--- config.mk ---
export PLATFORM = ihp-sg13g2
export DESIGN_NAME = mon_mem_arb_flat
export DESIGN_NICKNAME = d
export VERILOG_FILES = /design/src/rtl/mon_mem_arb_if.sv /design/src/rtl/mon_mem_arb.sv /design/src/flat_wrapper.sv
export SDC_FILE = /design/constraint.sdc
export NUM_CORES = 1
export LEC_CHECK = 0
export BUFFER_PORTS_ARGS = -buffer_cell sg13g2_buf_2
export CAP_MARGIN = 20
export CORE_MARGIN = 24
export CORE_UTILIZATION = 30
export CTS_CLUSTER_SIZE = 7
export DETAILED_ROUTE_END_ITERATION = 8
export GPL_TIMING_DRIVEN = 0
export PLACE_DENSITY_LB_ADDON = 0.2
export SETUP_SLACK_MARGIN = 0.1
export SYNTH_ARGS = -nofsm -noshare
export SYNTH_HDL_FRONTEND = slang
export SYNTH_SLANG_ARGS = --single-unit
--- constraint.sdc ---
create_clock -name clk -period 5.91 [get_ports clk]
set_input_delay 0.2955 -clock clk [delete_from_list [all_inputs] [get_ports clk]]
set_output_delay 0.2955 -clock clk [all_outputs]
set_load 0.05 [all_outputs]
--- src/rtl/mon_mem_arb_if.sv ---
// rtl/mon_mem_arb_if.sv - bundle of requester, memory and error signals around mon_mem_arb
interface mon_mem_arb_if;
   logic        m_read_req;
   logic        m_write_req;
   logic [31:0] m_adr;
   logic [31:0] m_wdata;
   logic        m_read_valid;
   logic        m_write_finish;
   logic [31:0] m_rdata;
   logic        c_read_req;
   logic        c_write_req;
   logic [31:0] c_adr;
   logic [31:0] c_wdata;
   logic        c_read_valid;
   logic        c_write_finish;
   logic [31:0] c_rdata;
   logic        mem_req;
   logic        mem_we;
   logic [31:0] mem_adr;
   logic [31:0] mem_wdata;
   logic        mem_ack;
   logic [31:0] mem_rdata;
   logic        err_tmo;
   logic        err_src;
   logic        err_clr;

   modport slave (
      input  m_read_req, m_write_req, m_adr, m_wdata,
      input  c_read_req, c_write_req, c_adr, c_wdata,
      input  mem_ack, mem_rdata, err_clr,
      output m_read_valid, m_write_finish, m_rdata,
      output c_read_valid, c_write_finish, c_rdata,
      output mem_req, mem_we, mem_adr, mem_wdata,
      output err_tmo, err_src
   );

   modport master (
      output m_read_req, m_write_req, m_adr, m_wdata,
      output c_read_req, c_write_req, c_adr, c_wdata,
      output mem_ack, mem_rdata, err_clr,
      input  m_read_valid, m_write_finish, m_rdata,
      input  c_read_valid, c_write_finish, c_rdata,
      input  mem_req, mem_we, mem_adr, mem_wdata,
      input  err_tmo, err_src
   );
endinterface

--- src/rtl/mon_mem_arb.sv ---
// rtl/mon_mem_arb.sv - two-requester memory arbiter with timeout abort
module mon_mem_arb #(
   parameter int TMO      = 1024,
   parameter int TMO_W    = 11,
   parameter int MON_PRIO = 0
) (
   input  logic         clk,
   input  logic         rst,
   mon_mem_arb_if.slave bus
);
   typedef enum logic [1:0] {IDLE, RD_WAIT, WR_WAIT, DONE} state_t;

   state_t           state_q, state_d;
   logic [TMO_W-1:0] cnt_q, cnt_d;
   logic             last_grant_q, last_grant_d;
   logic             gnt_q, gnt_d;
   logic             mem_req_q, mem_req_d;
   logic             mem_we_q, mem_we_d;
   logic [31:0]      mem_adr_q, mem_adr_d;
   logic [31:0]      mem_wdata_q, mem_wdata_d;
   logic             m_read_valid_q, m_read_valid_d;
   logic             m_write_finish_q, m_write_finish_d;
   logic             c_read_valid_q, c_read_valid_d;
   logic             c_write_finish_q, c_write_finish_d;
   logic [31:0]      m_rdata_q, m_rdata_d;
   logic [31:0]      c_rdata_q, c_rdata_d;
   logic             err_tmo_q, err_tmo_d;
   logic             err_src_q, err_src_d;

   logic             m_act, c_act, pick_c, sel_we, timed_out, finish;
   logic [31:0]      sel_adr, sel_wdata, rdata_res;

   always_comb begin
      m_act     = bus.m_read_req | bus.m_write_req;
      c_act     = bus.c_read_req | bus.c_write_req;
      // last_grant: 0 = monitor, 1 = CPU; a contested grant goes to the other one
      pick_c    = c_act & (~m_act | ((MON_PRIO == 0) & ~last_grant_q));
      sel_we    = pick_c ? bus.c_write_req : bus.m_write_req;
      sel_adr   = pick_c ? bus.c_adr : bus.m_adr;
      sel_wdata = pick_c ? bus.c_wdata : bus.m_wdata;
      timed_out = (cnt_q == TMO_W'(TMO - 1));
      finish    = bus.mem_ack | timed_out;
      rdata_res = bus.mem_ack ? bus.mem_rdata : 32'hDEAD_BEEF;

      state_d          = state_q;
      cnt_d            = cnt_q;
      last_grant_d     = last_grant_q;
      gnt_d            = gnt_q;
      mem_req_d        = mem_req_q;
      mem_we_d         = mem_we_q;
      mem_adr_d        = mem_adr_q;
      mem_wdata_d      = mem_wdata_q;
      m_read_valid_d   = 1'b0;
      m_write_finish_d = 1'b0;
      c_read_valid_d   = 1'b0;
      c_write_finish_d = 1'b0;
      m_rdata_d        = m_rdata_q;
      c_rdata_d        = c_rdata_q;
      err_tmo_d        = err_tmo_q & ~bus.err_clr;
      err_src_d        = err_src_q;

      case (state_q)
         IDLE: begin
            if (m_act | c_act) begin
               gnt_d        = pick_c;
               last_grant_d = pick_c;
               mem_req_d    = 1'b1;
               mem_we_d     = sel_we;
               mem_adr_d    = sel_adr;
               mem_wdata_d  = sel_wdata;
               cnt_d        = '0;
               state_d      = sel_we ? WR_WAIT : RD_WAIT;
            end
         end
         RD_WAIT, WR_WAIT: begin
            if (finish) begin
               mem_req_d = 1'b0;
               state_d   = DONE;
               if (state_q == RD_WAIT) begin
                  if (gnt_q) begin
                     c_rdata_d      = rdata_res;
                     c_read_valid_d = 1'b1;
                  end else begin
                     m_rdata_d      = rdata_res;
                     m_read_valid_d = 1'b1;
                  end
               end else begin
                  c_write_finish_d = gnt_q;
                  m_write_finish_d = ~gnt_q;
               end
               // an ack on the last counted cycle still completes normally
               if (!bus.mem_ack) begin
                  err_tmo_d = 1'b1;
                  err_src_d = gnt_q;
               end
            end else begin
               cnt_d = cnt_q + 1'b1;
            end
         end
         DONE:    state_d = IDLE;
         default: state_d = IDLE;
      endcase
   end

   always_ff @(posedge clk or posedge rst) begin
      if (rst) begin
         state_q          <= IDLE;
         cnt_q            <= '0;
         last_grant_q     <= 1'b1;
         gnt_q            <= 1'b0;
         mem_req_q        <= 1'b0;
         mem_we_q         <= 1'b0;
         mem_adr_q        <= '0;
         mem_wdata_q      <= '0;
         m_read_valid_q   <= 1'b0;
         m_write_finish_q <= 1'b0;
         c_read_valid_q   <= 1'b0;
         c_write_finish_q <= 1'b0;
         m_rdata_q        <= '0;
         c_rdata_q        <= '0;
         err_tmo_q        <= 1'b0;
         err_src_q        <= 1'b0;
      end else begin
         state_q          <= state_d;
         cnt_q            <= cnt_d;
         last_grant_q     <= last_grant_d;
         gnt_q            <= gnt_d;
         mem_req_q        <= mem_req_d;
         mem_we_q         <= mem_we_d;
         mem_adr_q        <= mem_adr_d;
         mem_wdata_q      <= mem_wdata_d;
         m_read_valid_q   <= m_read_valid_d;
         m_write_finish_q <= m_write_finish_d;
         c_read_valid_q   <= c_read_valid_d;
         c_write_finish_q <= c_write_finish_d;
         m_rdata_q        <= m_rdata_d;
         c_rdata_q        <= c_rdata_d;
         err_tmo_q        <= err_tmo_d;
         err_src_q        <= err_src_d;
      end
   end

   assign bus.mem_req        = mem_req_q;
   assign bus.mem_we         = mem_we_q;
   assign bus.mem_adr        = mem_adr_q;
   assign bus.mem_wdata      = mem_wdata_q;
   assign bus.m_read_valid   = m_read_valid_q;
   assign bus.m_write_finish = m_write_finish_q;
   assign bus.m_rdata        = m_rdata_q;
   assign bus.c_read_valid   = c_read_valid_q;
   assign bus.c_write_finish = c_write_finish_q;
   assign bus.c_rdata        = c_rdata_q;
   assign bus.err_tmo        = err_tmo_q;
   assign bus.err_src        = err_src_q;
endmodule

--- src/flat_wrapper.sv ---
// flat-port wrapper written by rule: the top's interface ports become plain ports
module mon_mem_arb_flat 
#(
   parameter int TMO      = 1024,
   parameter int TMO_W    = 11,
   parameter int MON_PRIO = 0
)
  (clk, rst, bus_m_read_req, bus_m_write_req, bus_m_adr, bus_m_wdata, bus_c_read_req, bus_c_write_req, bus_c_adr, bus_c_wdata, bus_mem_ack, bus_mem_rdata, bus_err_clr, bus_m_read_valid, bus_m_write_finish, bus_m_rdata, bus_c_read_valid, bus_c_write_finish, bus_c_rdata, bus_mem_req, bus_mem_we, bus_mem_adr, bus_mem_wdata, bus_err_tmo, bus_err_src);
  mon_mem_arb_if bus_i ();
  input  logic clk;
  input  logic rst;
  input wire logic [$bits(bus_i.m_read_req)-1:0] bus_m_read_req;
  input wire logic [$bits(bus_i.m_write_req)-1:0] bus_m_write_req;
  input wire logic [$bits(bus_i.m_adr)-1:0] bus_m_adr;
  input wire logic [$bits(bus_i.m_wdata)-1:0] bus_m_wdata;
  input wire logic [$bits(bus_i.c_read_req)-1:0] bus_c_read_req;
  input wire logic [$bits(bus_i.c_write_req)-1:0] bus_c_write_req;
  input wire logic [$bits(bus_i.c_adr)-1:0] bus_c_adr;
  input wire logic [$bits(bus_i.c_wdata)-1:0] bus_c_wdata;
  input wire logic [$bits(bus_i.mem_ack)-1:0] bus_mem_ack;
  input wire logic [$bits(bus_i.mem_rdata)-1:0] bus_mem_rdata;
  input wire logic [$bits(bus_i.err_clr)-1:0] bus_err_clr;
  output wire logic [$bits(bus_i.m_read_valid)-1:0] bus_m_read_valid;
  output wire logic [$bits(bus_i.m_write_finish)-1:0] bus_m_write_finish;
  output wire logic [$bits(bus_i.m_rdata)-1:0] bus_m_rdata;
  output wire logic [$bits(bus_i.c_read_valid)-1:0] bus_c_read_valid;
  output wire logic [$bits(bus_i.c_write_finish)-1:0] bus_c_write_finish;
  output wire logic [$bits(bus_i.c_rdata)-1:0] bus_c_rdata;
  output wire logic [$bits(bus_i.mem_req)-1:0] bus_mem_req;
  output wire logic [$bits(bus_i.mem_we)-1:0] bus_mem_we;
  output wire logic [$bits(bus_i.mem_adr)-1:0] bus_mem_adr;
  output wire logic [$bits(bus_i.mem_wdata)-1:0] bus_mem_wdata;
  output wire logic [$bits(bus_i.err_tmo)-1:0] bus_err_tmo;
  output wire logic [$bits(bus_i.err_src)-1:0] bus_err_src;
  assign bus_i.m_read_req = bus_m_read_req;
  assign bus_i.m_write_req = bus_m_write_req;
  assign bus_i.m_adr = bus_m_adr;
  assign bus_i.m_wdata = bus_m_wdata;
  assign bus_i.c_read_req = bus_c_read_req;
  assign bus_i.c_write_req = bus_c_write_req;
  assign bus_i.c_adr = bus_c_adr;
  assign bus_i.c_wdata = bus_c_wdata;
  assign bus_i.mem_ack = bus_mem_ack;
  assign bus_i.mem_rdata = bus_mem_rdata;
  assign bus_i.err_clr = bus_err_clr;
  assign bus_m_read_valid = bus_i.m_read_valid;
  assign bus_m_write_finish = bus_i.m_write_finish;
  assign bus_m_rdata = bus_i.m_rdata;
  assign bus_c_read_valid = bus_i.c_read_valid;
  assign bus_c_write_finish = bus_i.c_write_finish;
  assign bus_c_rdata = bus_i.c_rdata;
  assign bus_mem_req = bus_i.mem_req;
  assign bus_mem_we = bus_i.mem_we;
  assign bus_mem_adr = bus_i.mem_adr;
  assign bus_mem_wdata = bus_i.mem_wdata;
  assign bus_err_tmo = bus_i.err_tmo;
  assign bus_err_src = bus_i.err_src;
  mon_mem_arb #(.TMO(TMO), .TMO_W(TMO_W), .MON_PRIO(MON_PRIO)) u_core (.clk(clk), .rst(rst), .bus(bus_i));
endmodule
==> metrics, run 1 <==
status=finished, violations left; failing checks=fanout limit; cts hold-fix bufs=0; first-pass GRT wire length=around 52,000 um; area taken by multi-input logic gates=between 3000 and 4000 um^2; placed cells=between 1,000 and 1,500; Post-Place Setup Slack=4110 ps; CTS tree=built; die area=62,300 um^2; Slew Viols, Final=0; Synth Warn #=1; Synth top cells by count=151 x dfrbpq_1, 149 x inv_1, 118 x a22oi_1; largest family of logic cells by synthesized area=compound AO/OA/AOI/OAI gates; # diodes=0; share of cells above drive strength 1=35.5%; final hold viol count=0; Post-Syn Area=12,200 um^2; TAP cells=0; Syn Inst Count=around 680; Max-Cap Viols=0; Boundary Pins=304; kind of critical path=register to register; Tot Pwr=0.00514 W; RSZ-0062 raised after global routing=false; Max IR drop VDD=4610 uV; core area=39,600 um^2; largest net degree at the start of global routing=17; Final Skew=~7 ps; pwr dens=about 300 nW/um^2; CP Launch Type=register; Primary FF master, synth=dfrbpq_1; nets@finish=about 1,300; Via density=roughly 5.7; Synth top area share=~61%; final period utilization=between 30% and 40%; HP Class=input pin to register; H-tree levels=5; syn_area_per_cell=roughly 18 um^2; FMAX=between 0.5 and 0.6 GHz; quantity of gates resized following cts=0; gr ovfl total=0; top cells by area, synth=dfrbpq_1 61%, a22oi_1 10%, o21ai_1 7.1%; Simple-Gate Fraction of Synth Area=7.19%; setup bufs post-CTS=0; post-synthesis compound-gate area fraction=18.9%; Area growth, synth to finish=39.1%; Fillers=roughly 2,500; Final setup viols=0; crit path time final=1770 ps; CTS Buffer Depth=3; Seq. cell area=between 7000 and 8000 um^2; P_leak=between 1500 and 2000 nW; worst-skew pair later-pin latency=around 370 ps; post-DP HPWL=between 20,000 and 30,000 um; critical path endpoint category=register; CTS sink cnt=~150; Critical Path Fanout Max=8; post-synthesis xor/xnor area fraction=less than 1%; Final Non-Filler Cells=1,110; DR pass1 iterations=4; Port Buffers=about 300; Distinct cells, synth=31; detailed router's first-iteration violation count=between 200 and 300; pins over their fanout limit=1; mux share of post-synthesis cell area=0.298%; Worst-Margin Slew=256 ps; Starting Density=30.8%; Reg clk slew, reported paths=~30 ps; via count=approximately 6,300; final setup margin=about 4100 ps; Die H=250 um; Num CTS Buffers=~50; GRT Util Overall=under 10%; slew margin rel.=between 80% and 90%; Setup TNS Final=0 ps; CP arrival=approximately 2000 ps; num rows=52; post-synthesis sequential area ratio=between 60% and 70%; count leader, synth=dfrbpq_1; worst endpoint required time=roughly 6000 ps; initial antenna violation count=0; drt total wl=36,100 um; Seq cells post-synth=151; Die W=~250 um; clk root buf=buf_8; Antenna Nets Post-Route=0; average wire per standard cell=about 33 um; DRC violations left=0; vias in the first global route=around 6,900; GPL Wtd Cong=just over 0.6; post-synth top area cell=dfrbpq_1; Synthesized Nets=around 850
## stage by stage
| stage | area, um^2 | hold slack (ps) | util (%) |
|---|---|---|---|
| 6_report | 17000 | 58.6 | 42.8 |
| 5_1_grt | 17000 | 22.9 | 42.8 |
| 4_1_cts | 17000 | 33.8 | 42.8 |
| 3_5_place_dp | 15400 | 271 | 38.9 |
| 3_3_place_gp | 14900 | 269 | 37.7 |
| 2_1_floorplan | 12200 | 256 | - |
## layer usage
| layer | GRT usage, % | wire, um | vias to the layer above |
|---|---|---|---|
| Metal1 | - | - | 3291 |
| Metal5 | 0 | 0 | - |
| Metal3 | 12.5 | 16600 | 62 |
| Metal4 | 0 | 561 | 0 |
| Metal2 | 18.2 | 18900 | 2929 |
## critical path: stages, from the launching register on
cell      delay [ps]
dfrbpq_1         160
buf_2             80
buf_1            160
or2_1            160
a221oi_1          90
buf_1            150
buf_4            130
buf_1            190
buf_4            170
buf_1            180
a22oi_1          130
o21ai_1           50
## state kept, by name (all words and copies together) (netlist names)
name                       flops
u_core.bus.m_read_valid        1
u_core.bus.mem_wdata          32
u_core.bus.mem_req             1
u_core.gnt_q                   1
u_core.bus.c_read_valid        1
u_core.bus.mem_we              1
u_core.bus.c_write_finish      1
u_core.bus.c_rdata            32
u_core.last_grant_q            1
u_core.bus.err_tmo             1
u_core.bus.mem_adr            32
u_core.state_q                 2
u_core.bus.m_write_finish      1
u_core.cnt_q                  11
u_core.bus.err_src             1
u_core.bus.m_rdata            32
## path summary, 6_finish.rpt
check | slack [ps] | cells past startpoint | start | to
setup / recovery | 4140 | 11 | u_core.state_q[0] | u_core.bus.mem_adr[9]
hold / removal | 60 | 2 | bus_err_clr | u_core.bus.err_tmo
setup reg to reg | 4140 | 11 | u_core.state_q[0] | u_core.bus.mem_adr[9]
hold reg to reg | 280 | 2 | u_core.cnt_q[10] | u_core.cnt_q[10]
max in group asynchronous | 4810 | 6 | rst | u_core.bus.c_rdata[0]
min in group asynchronous | 470 | 4 | rst | u_core.bus.m_write_finish
## placed cells by master, fill, tap and decap left out
cell type and instances:
nand2b_1 2, dfrbpq_1 151, o21ai_1 96, nor4_1 2, xor2_1 1, inv_1 158, a22oi_1 118, nor2_1 33
and4_1 3, a21o_1 1, buf_2 323, nand4_1 6, buf_1 81, xnor2_1 1, nand3_1 23, or2_1 5
mux2_1 2, buf_4 7, nor2_2 2, inv_4 2, nand3b_1 3, nor2b_1 2, nand2_1 6, or4_1 1
and4_2 1, and2_1 7, buf_8 39, a21oi_1 7, nor3_1 2, a221oi_1 5, buf_16 20
## layout make-up
type	count	area share, %
plain buffers	53	4.27
repair buffers	368	19.0
multi-input cells	329	19.1
clock buffers	49	8.86
flip-flops and latches	151	43.6
inverters	151	4.91
clock inverters	9	0.289
## power by group
| part | total, W | internal (W) | switching [W] |
|---|---|---|---|
| clock | 0.00117 | 0.000806 | 0.000365 |
| sequential | 0.00213 | 0.00200 | 0.000132 |
| combinational | 0.00184 | 0.000559 | 0.00128 |
## cell families after synthesis
| group | count (synthesis) |
|---|---|
| AOI/OAI and AO/OA | 227 |
| and+or+nand+nor | 98 |
| DFF | 151 |
| muxes | 2 |
| buffers and inverters | 204 |
| xor gates and xnor gates | 2 |
Note: power is estimated with default switching activity, not from simulation.
==> inputs of run 2 (changes only) <==
Clock period 5.91 ns to 1.85 ns, I/O delays scaled along.
==> run 2 against run 1 <==
The run still ends with fanout limit unresolved. Combinational power increased to 3.4 times the previous value. First-iteration DRC count rose by 77%. Routed wire length increased by 13%. Non-clock buffer count grew 161. Critical path type unchanged.
==> metrics, run 2 (synthesis results as in run 1) <==
GPL Wtd Cong=0.603 (was 0.618); detailed router's first-iteration violation count=502 (was 283); Final setup viols=0 (unchanged); CP Launch Type=register (unchanged); P_leak=1430 nW (was 1530 nW); slew margin rel.=89.1% (was 89.8%); Crit path max-delay family=buffers and inverters (unchanged); failing checks=fanout limit (unchanged); CTS sink cnt=151 (unchanged); nets@finish=1,432 (was 1,271); Area growth, synth to finish=60.9% (was 39.1%); die area=62,300 um^2 (unchanged); status=finished, violations left (unchanged); average wire per standard cell=32.2 um (was 32.5 um); num rows=52 (unchanged); Die W=250 um (unchanged); Max IR drop VDD=14,500 uV (was 4610 uV); Boundary Pins=304 (unchanged); Finished Cell Area=19,600 um^2 (was 17,000 um^2); final hold viol count=0 (unchanged); initial antenna violation count=0 (unchanged); Port Buffers=302 (unchanged); Critical Path Fanout Max=8 (unchanged); drt total wl=40,900 um (was 36,100 um); DRC violations left=0 (unchanged); Die H=250 um (unchanged); CTS tree=built (unchanged); Worst-Margin Slew=272 ps (was 256 ps); crit path time final=1640 ps (was 1770 ps); largest net degree at the start of global routing=17 (unchanged); TAP cells=0 (unchanged); CTS Buffer Depth=3 (unchanged); first-pass GRT wire length=59,200 um (was 52,000 um); Antenna Nets Post-Route=0 (unchanged); H-tree levels=5 (unchanged); WP buf/inv=6 (was 7); most common cell after layout, fill and taps aside=buf_2 (unchanged); core area=39,600 um^2 (unchanged); Slew Viols, Final=0 (unchanged); slowest CP cell=dlygate4sd3_1 (was buf_1); Critical Path Most Common Cell=buf_2 (was buf_1); dpl cell area=15,400 um^2 (about the same); Starting Density=30.8% (unchanged); CP arrival=1890 ps (was 2010 ps); HP Class=input pin to register (unchanged); Critical Path Max Stage Delay=390 ps (was 190 ps); final period utilization=88.8% (was 30.0%); clk root buf=buf_8 (unchanged); via count=7,255 (was 6,282); Finished Core Util=49.5% (was 42.8%); pins over their fanout limit=1 (unchanged); DR pass1 iterations=4 (unchanged); GRT Util Overall=8.58% (was 7.53%); critical path endpoint category=register (unchanged); Max-Cap Viols=0 (unchanged); kind of critical path=register to register (unchanged); share of cells above drive strength 1=31.7% (was 35.5%); post-DP HPWL=29,800 um (about the same); RSZ-0062 raised after global routing=false (unchanged); commonest cells after routing, fill and taps aside=330 x buf_2, 162 x dlygate4sd3_1, 157 x inv_1, 151 x dfrbpq_1, 118 x a22oi_1 (was 323 x buf_2, 158 x inv_1, 151 x dfrbpq_1, 118 x a22oi_1, 96 x o21ai_1); Final Skew=4.68 ps (was 6.97 ps); FMAX=0.608 GHz (was 0.564 GHz); Num CTS Buffers=49 (unchanged); Reg clk slew, reported paths=30 ps (about the same); worst-skew pair later-pin latency=370 ps (about the same); gr ovfl total=0 (unchanged); vias in the first global route=7,611 (was 6,863); Via density=5.71 (was 5.66); pwr dens=856 nW/um^2 (was 303 nW/um^2); crit path cell chain=buf_2, buf_2, or2_1, a221oi_1, buf_2, buf_4, buf_2, a22oi_1, o21ai_1, dlygate4sd3_1 (was buf_2, buf_1, or2_1, a221oi_1, buf_1, buf_4, buf_1, buf_4, buf_1, a22oi_1, o21ai_1); Post-Place Setup Slack=34.3 ps (was 4110 ps); worst endpoint required time=2100 ps (was 6140 ps); # diodes=0 (unchanged); final setup margin=207 ps (was 4140 ps)
[run 2: changes by cell type in the layout (fill, tap and decap cells not counted), sizes merged]
cell / delta
buf: -1
dlygate4sd3: +162
[run 2: cell type report]
class,instances,area (um^2)
clock inverter,9,49.0
buffer,53,726
clock buffer,49,1500
timing repair buffer,529,5880
sequential,151,7400
multi-input combinational,329,3250
inverter,151,835
fill,2258,20000
[run 2: report_power, final]
part           total (W)  switching [W]  internal, W
registers        0.00682       0.000437      0.00639
logic            0.00625        0.00418      0.00206
clock network    0.00374        0.00116      0.00258
[run 2: routing by layer]
layer / routed length, um / GRT usage (%) / part of all wire, %
Metal4: 1810 / 0.614 / 4.4
Metal5: 50 / 0 / 0.12
Metal3: 17200 / 12.8 / 42
Metal2: 21900 / 21.9 / 53
[run 2: path summary, 6_finish.rpt]
| check | startpoint | end | slack [ps] | depth (start not counted) |
|---|---|---|---|---|
| max | u_core.state_q[0] | u_core.bus.mem_wdata[25] | 210 | 10 |
| min | bus_m_write_req | u_core.state_q[0] | 50 | 4 |
| max reg2reg | u_core.state_q[0] | u_core.bus.mem_wdata[25] | 210 | 10 |
| min reg2reg | u_core.bus.c_rdata[6] | u_core.bus.c_rdata[6] | 280 | 2 |
| max in group asynchronous | rst | u_core.bus.m_rdata[19] | 890 | 6 |
| min in group asynchronous | rst | u_core.bus.m_rdata[29] | 260 | 4 |
[run 2: timing repair]
action / CTS / global route
hold endpoints to repair: 129 / 0
setup buffers: 0 / 0
hold buffers: 162 / 0
endpoints found under the setup margin: 32 / 42
gates resized for setup: 1 / 8
[run 2: tightest hold or removal path: stages]
cell	delay, ps
buf_2	70
a21oi_1	50
o21ai_1	110
a221oi_1	60
[run 2: metrics by stage]
step | instances | total power, W | hold WS, ps | TNS [ps]
after global placement | 986 | 0.0126 | 258 | -64500
after floorplan | 684 | 0.0107 | 166 | 0
after global routing | 1271 | 0.0176 | 44.7 | 0
after CTS | 1271 | 0.0169 | 21.9 | 0
after detailed placement | 1051 | 0.0128 | 257 | 0
final | 1271 | 0.0168 | 49.3 | 0
==> inputs of run 3 (changes only) <==
Clock period 1.85 ns to 1.73 ns, I/O delays scaled along.
==> run 3 against run 2 <==
The run still ends with fanout limit unresolved. First-iteration DRC count is 0.60% higher. Cell area hardly changed. Via count rose by 0.23%. Clock skew is 0.51 ps lower. Critical path depth up 1. Sequential cell count is the same. Sequential share of layout area hardly changed. Critical path type unchanged. Critical endpoint is now u_core.bus.mem_adr[15]. Largest power group unchanged. Highest routed layer is now Metal4.
==> metrics, run 3 (synthesis results as in run 1) <==
status=finished, violations left (unchanged); failing checks=fanout limit (unchanged); Max-Cap Viols=0 (unchanged); DR pass1 iterations=4 (unchanged); core area=39,600 um^2 (unchanged); Metal2 wire length=21,800 um (was 21,900 um); clk root buf=buf_8 (unchanged); Finished Cell Area=19,600 um^2 (about the same); commonest cells after routing, fill and taps aside=331 x buf_2, 162 x dlygate4sd3_1, 157 x inv_1, 151 x dfrbpq_1, 118 x a22oi_1 (was 330 x buf_2, 162 x dlygate4sd3_1, 157 x inv_1, 151 x dfrbpq_1, 118 x a22oi_1); Critical Path Most Common Cell=buf_2 (unchanged); setup bufs post-CTS=0 (unchanged); worst-skew pair later-pin latency=370 ps (about the same); Boundary Pins=304 (unchanged); average wire per standard cell=32.2 um (about the same); num rows=52 (unchanged); most common cell after layout, fill and taps aside=buf_2 (unchanged); crit path time final=1520 ps (was 1640 ps); Final setup viols=0 (unchanged); Metal3 routed wirelength=17,300 um (was 17,200 um); Final Non-Filler Cells=1,271 (unchanged); hold path depth=4 (unchanged); FMAX=0.657 GHz (was 0.608 GHz); post-DP HPWL=29,800 um (unchanged); Antenna Nets Post-Route=0 (unchanged); Die W=250 um (unchanged); die area=62,300 um^2 (unchanged); hold path start=bus_m_write_req (unchanged); pwr dens=912 nW/um^2 (was 856 nW/um^2); first-pass GRT wire length=59,000 um (was 59,200 um); final setup margin=208 ps (was 207 ps); reg-to-reg endpoint=u_core.bus.mem_adr[15] (was u_core.bus.mem_wdata[25]); Critical Path Max Stage Delay=160 ps (was 390 ps); Final Hold Slack=47.1 ps (was 49.3 ps); CTS tree=built (unchanged); drt total wl=41,000 um (was 40,900 um); GRT Util Overall=8.57% (was 8.58%); gr ovfl total=0 (unchanged); initial antenna violation count=0 (unchanged); # diodes=0 (unchanged); Worst Hold Endpoint=u_core.state_q[0] (unchanged); HP Class=input pin to register (unchanged); Port Buffers=302 (unchanged); H-tree levels=5 (unchanged); Slew Viols, Final=0 (unchanged); slew margin rel.=89.0% (was 89.1%); DRC violations left=0 (unchanged); Die H=250 um (unchanged); share of cells above drive strength 1=31.8% (was 31.7%); kind of critical path=register to register (unchanged); worst endpoint required time=1970 ps (was 2100 ps); Worst Reg-to-Reg Cells=11 (was 10); detailed router's first-iteration violation count=505 (was 502); Starting Density=30.8% (unchanged); RSZ-0062 raised after global routing=false (unchanged); CTS sink cnt=151 (unchanged); crit path cell chain=buf_2, buf_2, or2_1, a221oi_1, buf_2, buf_4, buf_4, buf_4, buf_2, a22oi_1, o21ai_1 (was buf_2, buf_2, or2_1, a221oi_1, buf_2, buf_4, buf_2, a22oi_1, o21ai_1, dlygate4sd3_1); Num CTS Buffers=49 (unchanged); via count=7,272 (was 7,255); Final Skew=4.17 ps (was 4.68 ps); Finished Core Util=49.5% (about the same); final period utilization=88.0% (was 88.8%); P_leak=1430 nW (about the same); nets@finish=1,432 (unchanged); critical path endpoint category=register (unchanged); flop-to-flop setup slack=210 ps (about the same); largest net degree at the start of global routing=17 (unchanged); CP Launch Type=register (unchanged); Post-Place Setup Slack=-85.7 ps (was 34.3 ps); Area growth, synth to finish=60.9% (about the same); placed cells=1,051 (unchanged); vias in the first global route=7,592 (was 7,611); slowest CP cell=dfrbpq_1 (was dlygate4sd3_1); Critical Path Start=u_core.state_q[0] (unchanged); Reg clk slew, reported paths=30 ps (about the same); Max IR drop VDD=15,500 uV (was 14,500 uV); GPL Wtd Cong=0.603 (unchanged); Worst-Margin Slew=276 ps (was 272 ps); Critical Path Fanout Max=8 (unchanged); CTS Buffer Depth=3 (unchanged); dpl cell area=15,400 um^2 (unchanged); pins over their fanout limit=1 (unchanged); final hold viol count=0 (unchanged); TAP cells=0 (unchanged); CP arrival=1760 ps (was 1890 ps); Critical R2R Launch=u_core.state_q[0] (unchanged); WL Metal4=1860 um (was 1810 um); Via density=5.72 (was 5.71)
-- run 3: critical path: cells and delay by family (launching register included) --
family / cells / cell delay [ps]
compound gates: 3 / 270
buf+inv: 7 / 820
flops: 1 / 160
simple gates: 1 / 140
-- run 3: worst max-delay path by stage --
| stage | to | slack [ps] | cells past startpoint |
|---|---|---|---|
| final | u_core.bus.mem_adr[15] | 210 | 11 |
| after global routing | u_core.bus.mem_adr[30] | 120 | 10 |
| after CTS | u_core.bus.mem_wdata[10] | 110 | 10 |
| after detailed placement | u_core.bus.mem_adr[14] | -90 | 11 |
| after global placement | u_core.bus.mem_wdata[5] | -620 | 2 |
| after floorplan | u_core.bus.c_rdata[0] | 120 | 1 |
-- run 3: power breakdown --
group,total [W],switching [W],internal (W)
clock,0.00400,0.00124,0.00276
sequential,0.00730,0.000465,0.00683
combinational,0.00661,0.00447,0.00214
-- run 3: layout make-up --
type,instances,area [um^2]
fill,2249,20000
multi-input combinational,329,3250
sequential,151,7400
clock buffer,49,1500
buffer,53,726
inverter,151,835
clock inverter,9,49.0
timing repair buffer,529,5880
-- run 3: per-stage QoR --
| step | total power, W | setup TNS, ps |
|---|---|---|
| after global placement | 0.0135 | -81710 |
| after floorplan | 0.0115 | 0 |
| final | 0.0179 | 0 |
| after global routing | 0.0187 | 0 |
| after CTS | 0.0180 | 0 |
| after detailed placement | 0.0137 | -1710 |
-- run 3: routing by layer --
| metal | vias to the layer above | global-route usage (%) | share of wire [%] |
|---|---|---|---|
| Metal4 | 0 | 0.579 | 4.5 |
| Metal5 | - | 0 | 0 |
| Metal3 | 221 | 12.8 | 42 |
| Metal1 | 3605 | - | - |
| Metal2 | 3446 | 21.9 | 53 |
-- run 3: repair_timing --
item,in CTS,in global routing
endpoints found under the hold margin,129,0
resized for setup,7,3
hold buffers,162,0
endpoints found under the setup margin,35,46
